===== src/rtl/fwd_hazard_unit.sv =====
// ----------------------------------------------------------------------------
// fwd_hazard_unit
//
// Operand-forwarding and load-use hazard unit. A shadow record of the last
// DEPTH in-flight register writes is kept (entry 0 = youngest). Every source
// operand in decode is looked up combinationally against that record. The
// youngest matching entry supplies the operand if its result is available.
// If that entry is still waiting for load data, decode is stalled.
//
// Ports
//   iClk          clock, all state updates on the rising edge
//   iReset        synchronous, active-high reset
//   iIssueValid   instruction enters EX this cycle
//   iIssueWrEn    that instruction writes a register
//   iIssueRd      its destination register
//   iIssueIsLoad  its result returns from memory LOAD_LAT cycles later
//   iIssueData    ALU result (ignored for loads)
//   iLoadValid    load data returning this cycle
//   iLoadData     returned load data
//   iSrcAddr      packed decode source addresses, operand k at [k*ADDR_W +: ADDR_W]
//   iRegData      packed register-file read data, same packing
//   oOperand      packed forwarded operands, same packing
//   oFwdHit       bit k = operand k came from an in-flight entry
//   oStall        load-use hazard: decode holds, issue is dropped
//   oLoadErr      sticky flag: load data missing or unexpected
//   oStallCount   saturating count of stall cycles
// ----------------------------------------------------------------------------
module fwd_hazard_unit #(
    parameter int DATA_W   = 32,
    parameter int ADDR_W   = 5,
    parameter int NUM_SRC  = 2,
    parameter int DEPTH    = 2,
    parameter int LOAD_LAT = 1
) (
    input  logic                        iClk,
    input  logic                        iReset,
    input  logic                        iIssueValid,
    input  logic                        iIssueWrEn,
    input  logic [ADDR_W-1:0]           iIssueRd,
    input  logic                        iIssueIsLoad,
    input  logic [DATA_W-1:0]           iIssueData,
    input  logic                        iLoadValid,
    input  logic [DATA_W-1:0]           iLoadData,
    input  logic [NUM_SRC*ADDR_W-1:0]   iSrcAddr,
    input  logic [NUM_SRC*DATA_W-1:0]   iRegData,
    output logic [NUM_SRC*DATA_W-1:0]   oOperand,
    output logic [NUM_SRC-1:0]          oFwdHit,
    output logic                        oStall,
    output logic                        oLoadErr,
    output logic [15:0]                 oStallCount
);

    localparam int DUE_IDX = LOAD_LAT - 1;

    logic              v_reg    [DEPTH];
    logic [ADDR_W-1:0] rd_reg   [DEPTH];
    logic [DATA_W-1:0] data_reg [DEPTH];
    logic              pend_reg [DEPTH];

    logic              v_next    [DEPTH];
    logic [ADDR_W-1:0] rd_next   [DEPTH];
    logic [DATA_W-1:0] data_next [DEPTH];
    logic              pend_next [DEPTH];

    logic               due;
    logic               issue_take;
    logic [NUM_SRC-1:0] pend_hit;

    // The entry that should receive load data on this edge.
    assign due        = v_reg[DUE_IDX] & pend_reg[DUE_IDX];
    // Register 0 is never recorded; a stalled issue becomes a bubble.
    assign issue_take = iIssueValid & iIssueWrEn & ~oStall & (iIssueRd != '0);

    // ------------------------------------------------------------------
    // Next-state of the shadow record: entry 0 takes the new issue, every
    // other entry takes its younger neighbour. Aging never freezes.
    // ------------------------------------------------------------------
    for (genvar gi = 0; gi < DEPTH; gi++) begin : g_entry
        if (gi == 0) begin : g_head
            assign v_next[gi]    = issue_take;
            assign rd_next[gi]   = iIssueRd;
            assign data_next[gi] = iIssueData;
            assign pend_next[gi] = issue_take & iIssueIsLoad;
        end else begin : g_tail
            // The due entry picks up its load data as it moves from
            // LOAD_LAT-1 to LOAD_LAT. With LOAD_LAT == DEPTH the due entry
            // shifts out instead and no entry ever does this.
            localparam bit RET_HERE = (gi == LOAD_LAT);
            logic ret;
            assign ret           = RET_HERE & due & iLoadValid;
            assign v_next[gi]    = v_reg[gi-1];
            assign rd_next[gi]   = rd_reg[gi-1];
            assign data_next[gi] = ret ? iLoadData : data_reg[gi-1];
            assign pend_next[gi] = ret ? 1'b0 : pend_reg[gi-1];
        end
    end

    always_ff @(posedge iClk) begin
        if (iReset) begin
            for (int i = 0; i < DEPTH; i++) begin
                v_reg[i]    <= 1'b0;
                rd_reg[i]   <= '0;
                data_reg[i] <= '0;
                pend_reg[i] <= 1'b0;
            end
            oLoadErr    <= 1'b0;
            oStallCount <= '0;
        end else begin
            for (int i = 0; i < DEPTH; i++) begin
                v_reg[i]    <= v_next[i];
                rd_reg[i]   <= rd_next[i];
                data_reg[i] <= data_next[i];
                pend_reg[i] <= pend_next[i];
            end
            // Due without data, or data with nothing due.
            if (due ^ iLoadValid)
                oLoadErr <= 1'b1;
            if (oStall && (oStallCount != 16'hFFFF))
                oStallCount <= oStallCount + 16'd1;
        end
    end

    // ------------------------------------------------------------------
    // Per-operand lookup. Scanning oldest to youngest lets the youngest
    // match overwrite older ones, so the lowest index wins.
    // ------------------------------------------------------------------
    for (genvar gi = 0; gi < NUM_SRC; gi++) begin : g_src
        logic [ADDR_W-1:0] src;
        logic              found;
        logic              found_pend;
        logic [DATA_W-1:0] found_data;

        assign src = iSrcAddr[gi*ADDR_W +: ADDR_W];

        always_comb begin
            found      = 1'b0;
            found_pend = 1'b0;
            found_data = '0;
            for (int i = DEPTH - 1; i >= 0; i--) begin
                if (v_reg[i] && (rd_reg[i] == src) && (src != '0)) begin
                    found      = 1'b1;
                    found_pend = pend_reg[i];
                    found_data = data_reg[i];
                end
            end
        end

        assign oFwdHit[gi]  = found & ~found_pend;
        assign pend_hit[gi] = found & found_pend;
        assign oOperand[gi*DATA_W +: DATA_W] =
            (found & ~found_pend) ? found_data : iRegData[gi*DATA_W +: DATA_W];
    end

    assign oStall = |pend_hit;

endmodule


===== config.mk =====
export PLATFORM = asap7
export DESIGN_NAME = fwd_hazard_unit
export DESIGN_NICKNAME = d
export VERILOG_FILES = /design/src/rtl/fwd_hazard_unit.sv
export SDC_FILE = /design/constraint.sdc
export NUM_CORES = 1
export LEC_CHECK = 0
export BUFFER_PORTS_ARGS = -buffer_cell BUFx2_ASAP7_75t_R
export CORE_AREA = 1 1 13.7 13.9
export CORNER = WC
export DETAILED_ROUTE_END_ITERATION = 10
export DIE_AREA = 0 0 14.7 14.9
export PLACE_DENSITY = 0.83
export RECOVER_POWER = 50
export SLEW_MARGIN = 20
export SYNTH_ARGS = -nofsm -noshare
export SYNTH_HDL_FRONTEND = slang
export SYNTH_SLANG_ARGS = --single-unit

===== constraint.sdc =====
# times in ps, capacitances in fF
create_clock -name iClk -period 860 [get_ports iClk]
set_clock_uncertainty 10 [all_clocks]
set_input_delay 172 -clock iClk [delete_from_list [all_inputs] [get_ports iClk]]
set_output_delay 172 -clock iClk [all_outputs]
set_load 1 [all_outputs]

# --- Word-level counts from Yosys, hierarchy flattened ---
# Memory sizes are Yosys's and may differ from the RTL's.
# Cells that the tools add are included.
word_totals:
  regBits: 17
  mem_bits_rw: 78
  in_bits: 149
  out_inout_bits: 84
  elab_cells: 74
  n_memories: 4
op_classes:
  n_addsub: 1
  eq_ne: 5
  n_mux: 27
  n_bitwise: 22
  reduce_logical: 13
memory_table:
  columns: ["memory", "words", "word_bits", "rd", "rd_clocked_by_memory_dff", "write_ports", "line_no", "rtl"]
  rows:
  - ["data_reg", 2, 32, 2, 0, 2, "57", "logic [DATA_W-1:0] data_reg [DEPTH];"]
  - ["rd_reg", 2, 5, 2, 0, 2, "56", "logic [ADDR_W-1:0] rd_reg [DEPTH];"]
  - ["pend_reg", 2, 1, 2, 0, 2, "58", "logic pend_reg [DEPTH];"]
  - ["v_reg", 2, 1, 2, 0, 2, "55", "logic v_reg [DEPTH];"]
op_table:
  columns: ["op", "count"]
  rows:
  - ["$mux 32", 9]
  - ["$eq 5x5->1", 4]
  - ["$add 16x1->16 const B", 1]
  - ["$mux 1", 16]
  - ["$ne 16x16->1 const B", 1]
  - ["$reduce_bool 5->1", 3]
  - ["$and 1x1->1", 10]
  - ["$mux 5", 2]
  - ["$logic_and 1x1->1", 9]
  - ["$or 1x1->1", 8]
  - ["$not 1->1", 3]
  - ["$reduce_or 2->1", 1]
  - ["$xor 1x1->1", 1]

# --- Longest topological paths before layout ---
# Gate-level depths: netlist of the first run.
logic_depth:
  ltp_word: 12
  mapped_depth: 10
  depth_no_buf: 7

# --- Worst setup path after synthesis of the first run ---
# No wires, ideal clock.
synth_timing:
  kind: "input-to-output"
  from: "in iSrcAddr[9]"
  to: "out oOperand[46]"
  t_arrival_ps: 545.6
  required_ps: 678.0
  slack_ps: 132.4
  path_stages: 9
  path_buffers: 2
  cell_sequence: "OR5x1 AND5x1 OA211x2 AND3x1 AOI21x1 BUFx3 BUFx3 AOI211x1 AO21x1"
synth_between:
  elab_chain_len: 8
  elab_cells_between_ends: 16
  cone_classes: "2 x eq/ne; 7 x mux; 2 x bitwise; 5 x reduce/logical"
synth_lines:
  columns: ["element", "line_no", "rtl"]
  rows:
  - ["from (decl)", "44", "input logic [NUM_SRC*ADDR_W-1:0] iSrcAddr,"]
  - ["$eq 5x5->1", "140", "if (v_reg[i] && (rd_reg[i] == src) && (src != '0)) begin"]
  - ["$logic_and 1x1->1 (2 in series)", "140", null]
  - ["$mux 1 (2 in series)", "140", null]
  - ["$not 1->1", "151", "(found & ~found_pend) ? found_data : iRegData[gi*DATA_W +: DATA_W];"]
  - ["$and 1x1->1", "151", null]
  - ["$mux 32 *", "151", null]
  - ["to (decl)", "46", "output logic [NUM_SRC*DATA_W-1:0] oOperand,"]
# Mark *: on every way between the ends. The rest lies on a longest branch, timed or not.

# --- Worst setup path in the final report of the first run ---
layout_timing:
  from: "in iSrcAddr[9]"
  to: "out oOperand[43]"
# The elaborated chain is that of the path after synthesis.

==> results of run 1 <==
[cell usage in the layout (no fill, tap or decap), types with 2 or more instances in the layout]
| cell | Yosys | routed |
|---|---|---|
| OA21x2 | 3 | 3 |
| OR3x1 | 12 | 12 |
| OR5x1 | 5 | 5 |
| DFFHQNx1 | 95 | 95 |
| AND2x2 | 104 | 104 |
| OA211x2 | 41 | 41 |
| AND3x1 | 8 | 8 |
| OR4x1 | 2 | 2 |
| NOR2x1 | 8 | 8 |
| AO21x1 | 65 | 65 |
| AOI21x1 | 11 | 11 |
| NAND2x1 | 33 | 33 |
| INVx1 | 22 | 22 |
| AOI211x1 | 64 | 64 |
| INVx5 | 0 | 2 |
| BUFx3 | 8 | 3 |
| BUFx4 | 0 | 9 |
| XOR2x2 | 16 | 16 |
| AND5x1 | 4 | 4 |
| OR2x2 | 4 | 4 |
| BUFx2 | 73 | 242 |
| BUFx6f | 6 | 2 |
| NAND2x2 | 2 | 2 |
| OAI21x1 | 14 | 14 |
| OA22x2 | 2 | 2 |
[final cells by class]
type | count | share of cell area (%)
clock inverters | 3 | 0.286
clock buffers | 13 | 1.67
repair buffers | 246 | 18.8
well taps | 94 | 2.83
flip-flops and latches | 95 | 28.6
multi-input cells | 406 | 46.8
inverters | 22 | 0.994
[routing by layer]
metal	vias up	part of all wire [%]	track usage (%)
M7	-	0	0
M6	0	0	0
M5	2	6.5	4.72
M4	123	12	4.23
M3	426	46	19.8
M2	3136	35	21.5
M1	2431	-	-
[cells by family after synthesis]
family / Yosys count
compound gates: 201
xor+xnor: 17
buf+inv: 109
flops: 95
simple gates: 188
[path summary, 6_finish.rpt]
path                            cells after the start               startpoint                        end  slack, ps
worst min-delay path                                1    oLoadErr$_SDFFE_PP0P_      oLoadErr$_SDFFE_PP0P_         69
worst min register to register                      1    oLoadErr$_SDFFE_PP0P_      oLoadErr$_SDFFE_PP0P_         69
worst max-delay path                               10              iSrcAddr[9]               oOperand[43]         39
worst max register to register                      9  rd_reg[0][1]$_SDFF_PP0_  pend_reg[0][0]$_SDFF_PP0_        248
[critical path, delay by kind of cell]
kind,cells,cell delay (ps)
AOI/OAI and AO/OA,4,167
buffers and inverters,3,138
and+or+nand+nor,3,149
[power by group]
group	switching, mW	internal [mW]
Combinational	0.0117	0.0223
Clock	0.0347	0.0289
Sequential	0.00356	0.105
Total	0.0500	0.156
==> flow_summary.toml, run 1 <==
[detailed_routing]
dr_wl_m3_um = 870
via_per_inst = 6.96
drt_iter0_drc = 149
m4_length_um = 226
ant_nets = 0
wl_um = 1870
firstDrtPassIters = 4
m2_length_um = 653
avgRoutedWirePerCell_um = 2.13
drc_errors = 0
vias = 6118

[worst_setup_path]
cp_slowest_cell = "OR5x1"
critPathMaxStageDelay_ps = 79
start_kind = "primary input"
worstPathMaxFanout = 26
cp.arrival_ps = 639
critical_path_required_ps = 678
path_cells = "BUFx2, OR5x1, AND5x1, OA211x2, AND3x1, AOI21x1, BUFx3, AOI211x1, AO21x1, BUFx2"
crit_path_frequent_cell = "BUFx2"
path_class = "primary input to primary output"
end_kind = "primary output"

[clock_tree]
cts_setup_buffers = 0
cts_max_path_buffers = 2
post_cts_resized = 0
cts_buffers = 9
clock_sinks = 95
clk_latency_ps = 95
htreeDepth = 3
root_buffer = "BUFx4"
cts_tree = "built"
path_clk_slew_ps = 41
hold_buffers = 0

[timing]
max_clock_freq_ghz = 1.22
rsz0062_at_grt = "no"
post-route-period-util_pct = 95.5
worst_pin_slew_ps = 611
final-hold-violation-count = 0
finalSetupViolCount = 0
drv_slew = 65
fin_crit_ps = 821
setup_tns_ps = 0
whs_ps = 68.9
postLayoutSetupSlackWorst_ps = 38.6
max_slew_margin_pct = -91.0

[synth]
yosysTopAreaCell = "DFFHQNx1"
synthesis.nets = 759
ys_seq_elements = 95
synth_area_leaders = "DFFHQNx1, AOI211x1, AND2x2"
synth_compound_area_share_pct = 31.3
synth.most_common_cell = "AND2x2"
async_reset_ff_share_pct = 0
synthTopCellsByCount = "AND2x2, DFFHQNx1, BUFx2"
synth_fa_ha_area_share_pct = 0
netlist_area_sq_um = 80.9
ys_dominant_reg_cell = "DFFHQNx1"
yosysUniqueCellTypes = 31
synth-seq-area-share_pct = 34.3
synth_xor_area_share_pct = 3.37
yosys_warnings = 1
netlist_instances = 610
synth_comb_area_leader = "compound AO/OA/AOI/OAI gates"
syn_area_per_cell_sq_um = 0.133
yosys.area_share.simple_pct = 21.3
synth_top_area_share_pct = 34.3

[finish]
insertedDiodeCount = 0
final_cells = 879
post-route-util_pct = 60.4
syn2layout_area_growth_pct = 19.7
finalInstanceArea_sq_um = 96.8
fillCellCount = 833
final_nets = 929
drive_above_1_share_pct = 56.1
largest_register_ffs = 64
multiInputGateArea_sq_um = 45.3
layout.area.seq_sq_um = 27.7

[floorplan]
core_area_sq_um = 160
start_util_pct = 50.4
die_w_um = 14.7
ios = 233
die_area_sq_um = 219
die_height_um = 14.9
num_rows = 47

[placement]
hpwl_um = 1450
routabilityCongestion = 0.550
port_buffers = 232
dp.cells = 863
dp_slack_ps = 47.5
place_area_sq_um = 94.9

[global_route]
grt_usage_pct = 10.2
grt_pass1_vias = 6194
grt_overflow = 0
grt_first_pass_wirelength_um = 2930
grt_start_max_net_pins = 65

[status]
violations = "slew limit"
outcome = "complete, but fails checks"

[worst_hold_path]
hp-class = "flip-flop to flip-flop"

[pwr]
power.density_nw_per_um2 = 2140
ir_drop_mv = 0.795
p_leak_nw = 1140
power_mw = 0.208

[flow_run]
maxCapViolations = 0
No activity file was read; power rests on OpenSTA's default activity.
==> run 2, diff against run 1 <==
--- a/config.mk
+++ b/config.mk
@@ -10,6 +10,7 @@
 export CORNER = WC
 export DETAILED_ROUTE_END_ITERATION = 10
 export DIE_AREA = 0 0 14.7 14.9
+export GPL_TIMING_DRIVEN = 0
 export PLACE_DENSITY = 0.83
 export RECOVER_POWER = 50
 export SLEW_MARGIN = 20
==> constraint.sdc (replaced) <==
# times in ps, capacitances in fF
create_clock -name iClk -period 840 [get_ports iClk]
set_clock_uncertainty 10 [all_clocks]
set_input_delay 168 -clock iClk [delete_from_list [all_inputs] [get_ports iClk]]
set_output_delay 168 -clock iClk [all_outputs]
set_load 1 [all_outputs]
==> flow_summary.toml, run 2 (synthesized netlist as in run 1, its figures left out) <==
[status]
outcome = "complete, no violations"

[worst_setup_path]
cp.arrival_ps = 635
cp_num_cells = 11
end_kind = "primary output"
critPathMaxStageDelay_ps = 78
rr_startpoint = "rd_reg[0][1]$_SDFF_PP0_"
worstPathMaxFanout = 10
path_class = "primary input to primary output"
crit_path_frequent_cell = "BUFx2"
reg2reg_to = "oStallCount[14]$_SDFFE_PP0P_"
rrSetupSlack_ps = 304
r2r_cells = 9
start_kind = "primary input"
critical_path_required_ps = 662
path_cells = "BUFx2, OR5x1, AND5x1, OA211x2, AND3x1, AOI21x1, BUFx3, BUFx4f, AOI211x1, AO21x1, BUFx2"
crit_buf_inv = 4
cp_top_family = "buffers and inverters"
cp_slowest_cell = "OR5x1"

[detailed_routing]
drc_errors = 0
firstDrtPassIters = 4
ant_nets = 0
via_per_inst = 6.87
drt_iter0_drc = 96
wl_um = 2000
vias = 6546
avgRoutedWirePerCell_um = 2.10

[finish]
syn2layout_area_growth_pct = 27.3
final_nets = 1003
layout_common_cells = "BUFx2, AND2x2, DFFHQNx1, AO21x1, AOI211x1"
largest_register_ffs = 64
mostFrequentLayoutCell = "BUFx2"
final_cells = 953
insertedDiodeCount = 0
drive_above_1_share_pct = 59.8

[global_route]
grt_usage_pct = 11.0
grt_start_max_net_pins = 16
grt_first_pass_wirelength_um = 3070
grt_overflow = 0
grt_pass1_vias = 6233

[pwr]
swShare_pct = 23.2
intPower_mw = 0.171
p_sw_mw = 0.0521
p_clk_share_pct = 33.5
p_seq_share_pct = 49.8
p_leak_nw = 1290
ir_drop_mv = 0.957
power.density_nw_per_um2 = 2180
p_comb_share_pct = 16.8

[timing]
postLayoutSetupSlackWorst_ps = 26.6
post-route-period-util_pct = 96.8
max_clock_freq_ghz = 1.23
final-hold-violation-count = 0
fin_crit_ps = 813
finalSetupViolCount = 0
rsz0062_at_grt = "no"
setup_tns_ps = 0
max_slew_margin_pct = 70.3
worst_pin_slew_ps = 95.0
drv_slew = 0

[worst_hold_path]
hp-class = "flip-flop to flip-flop"
hold_depth = 1
hp-start = "oLoadErr$_SDFFE_PP0P_"
worstHoldEndpoint = "oLoadErr$_SDFFE_PP0P_"

[flow_run]
maxCapViolations = 0

[clock_tree]
clock_sinks = 95
cts_tree = "built"
path_clk_slew_ps = 43
root_buffer = "BUFx4"
htreeDepth = 3
hold_buffers = 0
cts_max_path_buffers = 2
clk_latency_ps = 95
cts_buffers = 9

[placement]
port_buffers = 231
routabilityCongestion = 0.556
hpwl_um = 1600
dp_slack_ps = 22.0
dp.cells = 935

[floorplan]
die_area_sq_um = 219
core_area_sq_um = 160
start_util_pct = 50.4
die_height_um = 14.9
die_w_um = 14.7
num_rows = 47
ios = 233
run 2: cell types whose count changed in the layout (fill, tap and decap cells not counted):
cell,before,now
BUFx2,242,307
BUFx4f,1,6
BUFx6f,2,6
BUFx24,1,2
BUFx3,3,4
BUFx5,1,0
INVx5,2,1
run 2: power by group through the flow:
stage	sequential, mW	clock [mW]	combinational [mW]
after global placement	0.116	0	0.0372
after detailed placement	0.116	0	0.0376
after global routing	0.112	0.0788	0.0394
after floorplan	0.115	0	0.0215
after CTS	0.112	0.0755	0.0377
final	0.112	0.0750	0.0376
run 2: layout make-up:
class	count	area [sq um]
Inverter	22	0.962
Buffer	87	7.01
Fill cell	910	57.4
Tap cell	94	2.74
Multi-Input combinational cell	406	45.3
Clock inverter	2	0.175
Timing Repair Buffer	233	17.0
Clock buffer	14	2.10
Sequential cell	95	27.7
run 2: how the worst max path moves through the flow:
stage                                  from            to  slack (ps)
finish                          iSrcAddr[3]  oOperand[30]          27
global route        rd_reg[0][1]$_SDFF_PP0_  oOperand[60]         0.6
CTS                 rd_reg[0][1]$_SDFF_PP0_  oOperand[62]          17
detailed placement              iSrcAddr[3]  oOperand[30]          22
global placement                iSrcAddr[3]  oOperand[30]          23
floorplan                       iSrcAddr[9]  oOperand[46]         120
run 2: metrics by stage:
stage / power (mW) / instance area, sq um / util [%] / hold WS, ps
after floorplan: 0.137 / 80.9 / - / 66.2
after global placement: 0.153 / 100 / 62.6 / 68.5
after detailed placement: 0.153 / 100 / 62.6 / 69.1
after CTS: 0.225 / 103 / 64.1 / 69.0
after global routing: 0.230 / 103 / 64.2 / 71.7
final: 0.224 / 103 / 64.2 / 68.0
run 2: repair_timing:
action,CTS,global route
gates resized for setup,0,4
endpoints found under the setup margin,0,33
setup buffers,0,2
run 2: metal layers:
metal / global-route usage (%) / wire [um] / vias to the layer above
M6: 0 / 0 / 0
M3: 21.4 / 914 / 439
M1: - / - / 2579
M5: 5.23 / 136 / 0
M4: 3.73 / 227 / 124
M2: 23.8 / 723 / 3404
M7: 0 / 0 / -
run 2: worst register-to-register path, delay by kind of cell, from the launching register on:
family | cells | stage delay, ps
flops | 1 | 104
xor+xnor | 1 | 59
compound gates | 3 | 136
buf+inv | 2 | 63
simple gates | 3 | 164
==> run 3, diff against run 2 <==
--- a/config.mk
+++ b/config.mk
@@ -6,12 +6,12 @@
 export NUM_CORES = 1
 export LEC_CHECK = 0
 export BUFFER_PORTS_ARGS = -buffer_cell BUFx2_ASAP7_75t_R
-export CORE_AREA = 1 1 13.7 13.9
+export CORE_AREA = 1 1 13.3 13.5
 export CORNER = WC
 export DETAILED_ROUTE_END_ITERATION = 10
-export DIE_AREA = 0 0 14.7 14.9
+export DIE_AREA = 0 0 14.3 14.5
 export GPL_TIMING_DRIVEN = 0
-export PLACE_DENSITY = 0.83
+export PLACE_DENSITY = 0.88
 export RECOVER_POWER = 50
 export SLEW_MARGIN = 20
 export SYNTH_ARGS = -nofsm -noshare
==> constraint.sdc (replaced) <==
# times in ps, capacitances in fF
create_clock -name iClk -period 1005 [get_ports iClk]
set_clock_uncertainty 10 [all_clocks]
set_input_delay 201 -clock iClk [delete_from_list [all_inputs] [get_ports iClk]]
set_output_delay 201 -clock iClk [all_outputs]
set_load 1 [all_outputs]
==> flow_summary.toml, run 3 (synthesized netlist as in run 1, its figures left out) <==
[floorplan]
die_height_um = 14.5
start_util_pct = 53.1
num_rows = 46
ios = 233
die_area_sq_um = 207
die_w_um = 14.3
core_area_sq_um = 152

[timing]
postLayoutSetupSlackWorst_ps = 119
post-route-period-util_pct = 88.1
finalSetupViolCount = 0
worst_pin_slew_ps = 99.5
rsz0062_at_grt = "no"
max_slew_margin_pct = 68.9
fin_crit_ps = 886
final-hold-violation-count = 0
max_clock_freq_ghz = 1.13
drv_slew = 0
setup_tns_ps = 0

[detailed_routing]
drt_iter0_drc = 76
via_per_inst = 6.83
drc_errors = 0
avgRoutedWirePerCell_um = 2.11
vias = 6478
ant_nets = 0
firstDrtPassIters = 4
wl_um = 2010

[finish]
largest_register_ffs = 64
insertedDiodeCount = 0
syn2layout_area_growth_pct = 26.4
mostFrequentLayoutCell = "BUFx2"
layout.area.seq_sq_um = 27.7
multiInputGateArea_sq_um = 45.3
layout_common_cells = "BUFx2, AND2x2, DFFHQNx1, AO21x1, AOI211x1"
drive_above_1_share_pct = 59.7
final_nets = 1001
fillCellCount = 835

[flow_run]
maxCapViolations = 0

[clock_tree]
hold_buffers = 0
root_buffer = "BUFx4"
clk_latency_ps = 97
htreeDepth = 3
path_clk_slew_ps = 42
cts_buffers = 9
clock_sinks = 95
post_cts_resized = 0
cts_setup_buffers = 0
cts_tree = "built"
cts_max_path_buffers = 2

[worst_hold_path]
hp-class = "flip-flop to flip-flop"
hp-start = "oLoadErr$_SDFFE_PP0P_"

[placement]
dp_slack_ps = 118
port_buffers = 231
hpwl_um = 1590
routabilityCongestion = 0.562

[worst_setup_path]
cp-startpoint = "iSrcAddr[3]"
path_class = "primary input to primary output"
end_kind = "primary output"
rr_startpoint = "oStallCount[6]$_SDFFE_PP0P_"
cp.arrival_ps = 675
start_kind = "primary input"
worstPathMaxFanout = 10
critical_path_required_ps = 794

[global_route]
grt_first_pass_wirelength_um = 3080
grt_overflow = 0
grt_usage_pct = 11.8
grt_pass1_vias = 6344
grt_start_max_net_pins = 15

[pwr]
power.density_nw_per_um2 = 1750
p_leak_nw = 1270
ir_drop_mv = 0.676

[status]
outcome = "complete, no violations"
run 3: power by group:
part           internal, mW  total (mW)  switching, mW
Combinational        0.0200      0.0315         0.0105
Clock                0.0244      0.0538         0.0293
Sequential           0.0901      0.0933        0.00301
Total                 0.135       0.179         0.0428
run 3: metrics by stage:
| stage | power, mW | area (sq um) | hold WS (ps) | utilization, % | std cells |
|---|---|---|---|---|---|
| after floorplan | 0.115 | 80.9 | 66.2 | - | 610 |
| after global placement | 0.128 | 100 | 68.4 | 65.9 | 933 |
| after detailed placement | 0.128 | 100 | 70.3 | 65.9 | 933 |
| after CTS | 0.179 | 102 | 70.3 | 67.1 | 949 |
| after global routing | 0.183 | 102 | 73.3 | 67.1 | 949 |
| final | 0.179 | 102 | 69.6 | 67.1 | 949 |
run 3: worst paths after layout:
| path | cells past startpoint | slack [ps] | to |
|---|---|---|---|
| min | 1 | 70 | oLoadErr$_SDFFE_PP0P_ |
| min reg2reg | 1 | 70 | oLoadErr$_SDFFE_PP0P_ |
| max | 11 | 119 | oOperand[17] |
| max reg2reg | 9 | 471 | oStallCount[9]$_SDFFE_PP0P_ |
run 3: final cells by class:
| type | instances | share of cell area (%) |
|---|---|---|
| clock buffer | 15 | 1.71 |
| sequential | 95 | 27.1 |
| buffer | 87 | 6.75 |
| inverter | 22 | 0.941 |
| timing repair buffer | 231 | 16.5 |
| tap | 92 | 2.62 |
| clock inverter | 1 | 0.0713 |
| multi-input combinational | 406 | 44.3 |
run 3: routing by layer:
metal	share of wire (%)	GRT usage (%)	wire length [um]
M2	36	24.5	718
M3	47	23.4	935
M4	10	3.87	205
M5	7.3	5.77	146
M6	0	0	0
M7	0	0	0
run 3: critical path, cell delays in order:
cell and delay [ps]:
BUFx2 30, OR5x1 78, AND5x1 37, OA211x2 60
AND3x1 32, AOI21x1 24, BUFx3 51, BUFx3 56
AOI211x1 29, AO21x1 41, BUFx2 31
